[src/rtl/digit_scanner_if.sv]
// Scan control/select bundle for digit_scanner: enable and direction in,
// one-hot select, channel index and slot-start pulse out.
interface digit_scanner_if #(
    parameter int N = 4
);
    localparam int W = (N > 1) ? $clog2(N) : 1;

    logic         en;
    logic         dir;
    logic [N-1:0] sel;
    logic [W-1:0] idx;
    logic         slot_start;

    modport master (
        output en,
        output dir,
        input  sel,
        input  idx,
        input  slot_start
    );

    modport slave (
        input  en,
        input  dir,
        output sel,
        output idx,
        output slot_start
    );
endinterface

[src/rtl/digit_scanner.sv]
// Time-multiplexed channel scanner with one-hot select and slot-start pulse.
// Optional dead-time blanking at the start of each slot: define SCAN_DEADTIME_EN.
module digit_scanner #(
    parameter int N    = 4,
    parameter int DIV  = 1000,
    parameter int DEAD = 1
) (
    input  logic          clk,
    input  logic          rst,
    digit_scanner_if.slave bus
);
    localparam int W  = (N > 1) ? $clog2(N) : 1;
    localparam int CW = $clog2(DIV);

    localparam logic [W-1:0]  IDX_MAX = W'(N - 1);
    localparam logic [CW-1:0] CNT_MAX = CW'(DIV - 1);

    generate
        if (N < 2 || N > 8) begin : g_bad_n
            $error("digit_scanner: N must be in 2..8");
        end
        if (DIV < 2 || DIV > 65535) begin : g_bad_div
            $error("digit_scanner: DIV must be in 2..65535");
        end
        if (DEAD < 0 || DEAD > DIV - 1) begin : g_bad_dead
            $error("digit_scanner: DEAD must be in 0..DIV-1");
        end
    endgenerate

    logic          act_r;
    logic [CW-1:0] cnt_r;
    logic [W-1:0]  idx_r;
    logic [W-1:0]  idx_next_s;
    logic          blank_s;
    logic [N-1:0]  sel_s;

`ifdef SCAN_DEADTIME_EN
    generate
        if (DEAD > 0) begin : g_dead
            assign blank_s = (cnt_r < CW'(DEAD));
        end else begin : g_no_dead
            assign blank_s = 1'b0;
        end
    endgenerate
`else
    assign blank_s = 1'b0;
`endif

    // Next channel index; dir only matters on the advance edge.
    always_comb begin
        idx_next_s = idx_r;
        if (bus.dir == 1'b0) begin
            if (idx_r == IDX_MAX) begin
                idx_next_s = {W{1'b0}};
            end else begin
                idx_next_s = idx_r + W'(1);
            end
        end else begin
            if (idx_r == {W{1'b0}}) begin
                idx_next_s = IDX_MAX;
            end else begin
                idx_next_s = idx_r - W'(1);
            end
        end
    end

    // Activity flag, slot counter and channel index.
    always_ff @(posedge clk) begin
        if (rst) begin
            act_r <= 1'b0;
            cnt_r <= {CW{1'b0}};
            idx_r <= {W{1'b0}};
        end else begin
            act_r <= bus.en;
            if (!bus.en) begin
                cnt_r <= {CW{1'b0}};
            end else if (!act_r) begin
                // Re-enabled: this cycle is the first of a fresh slot.
                cnt_r <= {CW{1'b0}};
            end else if (cnt_r == CNT_MAX) begin
                cnt_r <= {CW{1'b0}};
                idx_r <= idx_next_s;
            end else begin
                cnt_r <= cnt_r + CW'(1);
            end
        end
    end

    // One-hot select decoded purely from registered state.
    always_comb begin
        sel_s = {N{1'b0}};
        if (act_r && !blank_s) begin
            sel_s[idx_r] = 1'b1;
        end else begin
            sel_s = {N{1'b0}};
        end
    end

    assign bus.sel        = sel_s;
    assign bus.idx        = idx_r;
    assign bus.slot_start = act_r && (cnt_r == {CW{1'b0}});

endmodule

[src/flat_wrapper.sv]
// flat-port wrapper written by rule: the top's interface ports become plain ports
module digit_scanner_flat 
#(
    parameter int N    = 4,
    parameter int DIV  = 1000,
    parameter int DEAD = 1
)
  (clk, rst, bus_en, bus_dir, bus_sel, bus_idx, bus_slot_start);
  digit_scanner_if #(.N(N)) bus_i ();
  input  logic clk;
  input  logic rst;
  input wire logic [$bits(bus_i.en)-1:0] bus_en;
  input wire logic [$bits(bus_i.dir)-1:0] bus_dir;
  output wire logic [$bits(bus_i.sel)-1:0] bus_sel;
  output wire logic [$bits(bus_i.idx)-1:0] bus_idx;
  output wire logic [$bits(bus_i.slot_start)-1:0] bus_slot_start;
  assign bus_i.en = bus_en;
  assign bus_i.dir = bus_dir;
  assign bus_sel = bus_i.sel;
  assign bus_idx = bus_i.idx;
  assign bus_slot_start = bus_i.slot_start;
  digit_scanner #(.N(N), .DIV(DIV), .DEAD(DEAD)) u_core (.clk(clk), .rst(rst), .bus(bus_i));
endmodule
[config.mk]
export PLATFORM = ihp-sg13g2
export DESIGN_NAME = digit_scanner_flat
export DESIGN_NICKNAME = d
export VERILOG_FILES = /design/src/rtl/digit_scanner_if.sv /design/src/rtl/digit_scanner.sv /design/src/flat_wrapper.sv
export SDC_FILE = /design/constraint.sdc
export NUM_CORES = 1
export LEC_CHECK = 0
export ABC_CLOCK_PERIOD_IN_PS = 1300
export BUFFER_PORTS_ARGS = -buffer_cell sg13g2_buf_2
export CAP_MARGIN = 20
export CORE_AREA = 18 18 81 84
export CTS_CLUSTER_SIZE = 5
export DETAILED_ROUTE_END_ITERATION = 6
export DIE_AREA = 0 0 99 102
export GPL_TIMING_DRIVEN = 0
export PLACE_DENSITY_LB_ADDON = 0.15
export SYNTH_ARGS = -nofsm -noshare
export SYNTH_HDL_FRONTEND = slang
export SYNTH_SLANG_ARGS = --single-unit
[constraint.sdc]
create_clock -name clk -period 1.3 [get_ports clk]
set_clock_uncertainty 0.05 [all_clocks]
set_input_delay 0.26 -clock clk [delete_from_list [all_inputs] [get_ports clk]]
set_output_delay 0.26 -clock clk [all_outputs]
set_load 0.02 [all_outputs]
==> results.json <==
{
  "h-tree-depth": 1,
  "ys_ff_latch": 13,
  "drt_wl_total_mm": 1.979,
  "ys_types": 23,
  "cp.required_ps": 990,
  "numCtsBuffers": 3,
  "drt_pass1_iterations": 3,
  "hold_viol": 0,
  "drv_fanout": 0,
  "gr-total-overflow": 0,
  "maxSlewViolCount": 0,
  "vias": 530,
  "fin_crit_ps": 1269,
  "r2r_end": "u_core.bus.idx[0]$_SDFFE_PP0P_",
  "final.setup.tns_ps": 0,
  "cts.sinks": 13,
  "seq_area_frac_synth": 0.5102,
  "power_density_mw_per_mm2": 470.5,
  "ir_drop_mv": 3.655,
  "syn_area_per_cell_um2": 17.10,
  "wl_per_cell_um": 19.99,
  "coreArea_mm2": 0.004010,
  "hpwl_mm": 1.543,
  "top_layer_used": "Metal4",
  "whs_endpoint": "u_core.bus.idx[0]$_SDFFE_PP0P_",
  "crit_type": "register to output pin",
  "route.antenna.remaining_nets": 0,
  "cts-root-buf": "buf_2",
  "grt_setup_unrepaired": "true",
  "nets": 104,
  "std_cell_rows": 17,
  "die_w_um": 99,
  "status": "completed",
  "holdPathStages": 2,
  "power.leakage_nw": 162.4,
  "via_per_inst": 5.354,
  "cp_max_fo": 4,
  "fin_crit_sh": 0.9765,
  "metal4WireLength_um": 11,
  "grt_max_degree": 9,
  "antenna_found_initial": 0,
  "metal3_wirelength_um": 883,
  "grt_pass1_wl_mm": 3.362,
  "rr_worst_depth": 4,
  "ctsHoldBuffers": 0,
  "hp-start": "rst",
  "ios": 11,
  "wl_metal2_mm": 1.085,
  "grt_usage": 0.03045,
  "place_congestion": 0.4355,
  "nWellTaps": 0,
  "setup_viol": 0,
  "tightest_slew_ps": 168.7,
  "yosys_warnings": 1,
  "drc": 0,
  "max-cap-violations": 0,
  "cts_setup_buffers": 0,
  "worstSetupStartpointType": "register",
  "layout_common_cells": "buf_2 (13), tiehi (13), nor2_1 (11), dfrbpq_1 (10), nor2b_1 (7)",
  "antenna_cells": 0,
  "ctsLongestPathBuffers": 2,
  "fmax_ghz": 0.7878,
  "grt_pass1_vias": 536,
  "cts_tree": "built",
  "io_buffers": 10,
  "insertion_delay_ps": 180,
  "hold_path.class": "input port to register",
  "drive_gt1_frac": 0.1919,
  "syn_area_mm2": 0.001248,
  "area_growth_pct": 18.17,
  "die_height_um": 102,
  "r2r_start": "u_core.cnt_r[0]$_SDFF_PP0_",
  "clk_pin_slew_ps": 70,
  "cp-end-kind": "output pin",
  "drt-initial-drc-count": 36,
  "initial_core_util": 0.3113,
  "r2r_slack_ps": 280,
  "timing.max_slew.rel_slack": 0.9327,
  "die-area_mm2": 0.01010,
  "syn_inst": 73,
  "hold_ws_ps": 170.5,
  "critPathArrivalTime_ps": 960
}
sequential cells by signal, summed over array words and instances, names as in the netlist:
name and cells:
u_core.act_r 1, u_core.bus.idx 2, u_core.cnt_r 10
layout make-up:
type                            instances  area (um2)
Fill cell                             262        2535
Sequential cell                        13       642.3
Multi-Input combinational cell         58       609.6
Tie cell                               13       94.35
Timing Repair Buffer                   10       90.72
Clock buffer                            3       27.22
Clock inverter                          1       5.443
Inverter                                1       5.443
cells by family after synthesis:
kind of cell	Yosys count	synth area share
simple gates	43	0.3169
flops	13	0.5102
xor+xnor	9	0.1047
compound gates	4	0.02907
mux	2	0.02907
buf+inv	1	0.004360
other cells	1	0.005814
per-stage QoR:
step / area, um2 / setup WS [ps] / instances / power (mW) / utilization
after floorplan: 1335 / 217.2 / 85 / 0.5625 / -
after global placement: 1426 / 156.6 / 95 / 0.5711 / 0.3557
after detailed placement: 1426 / 143.4 / 95 / 0.5714 / 0.3557
after CTS: 1475 / 1.816 / 99 / 0.7012 / 0.3679
after global routing: 1475 / -81.36 / 99 / 0.7168 / 0.3679
final: 1475 / 30.57 / 99 / 0.6941 / 0.3679
where the power goes:
part | switching (mW) | internal, mW
Sequential | 0.00222 | 0.537
Clock | 0.0860 | 0.0489
Combinational | 0.0126 | 0.00758
Total | 0.101 | 0.593
what timing repair did:
item / CTS / global route
endpoints found under the hold margin: 0 / 0
setup endpoints to repair: 1 / 1
resized for setup: 4 / 0
pin swaps: 0 / 1
cells in the mapped netlist:
cell type,count,share of area
dfrbpq_1,13,0.51
nor2_1,11,0.064
nor2b_1,7,0.051
nand2_1,6,0.035
xor2_1,6,0.070
nand3_1,4,0.029
nand4_1,3,0.026
xnor2_1,3,0.035
a21oi_1,2,0.015
and2_1,2,0.015
mux2_1,2,0.029
nor4_1,2,0.017
o21ai_1,2,0.015
and3_1,1,0.010
and4_1,1,0.012
and4_2,1,0.013
inv_1,1,0.0044
nand2b_1,1,0.0073
nand3b_1,1,0.010
nor2_2,1,0.0087
or2_1,1,0.0073
or4_1,1,0.012
tiehi,1,0.0058
how the worst max path moves through the flow:
stage,from,to,slack [ps],depth (start not counted)
finish,u_core.cnt_r[5]$_SDFF_PP0_,bus_slot_start,30,4
global route,u_core.cnt_r[5]$_SDFF_PP0_,bus_slot_start,-80,4
CTS,u_core.cnt_r[5]$_SDFF_PP0_,bus_slot_start,2,4
detailed placement,u_core.cnt_r[7]$_SDFF_PP0_,bus_slot_start,140,4
global placement,u_core.cnt_r[7]$_SDFF_PP0_,bus_slot_start,160,4
floorplan,u_core.cnt_r[5]$_SDFF_PP0_,bus_slot_start,220,3
worst max-delay path, cell delays in order (launching register included):
cell and delay, ps:
dfrbpq_2 220, nor4_2 170, nand4_1 140, nor4_1 120
buf_2 140
routing by layer:
metal,GRT usage,vias to the layer above
Metal1,-,299
Metal2,0.07898,224
Metal3,0.04608,7
Metal4,0,0
Metal5,0,-
No activity file was read; power rests on OpenSTA's default activity.
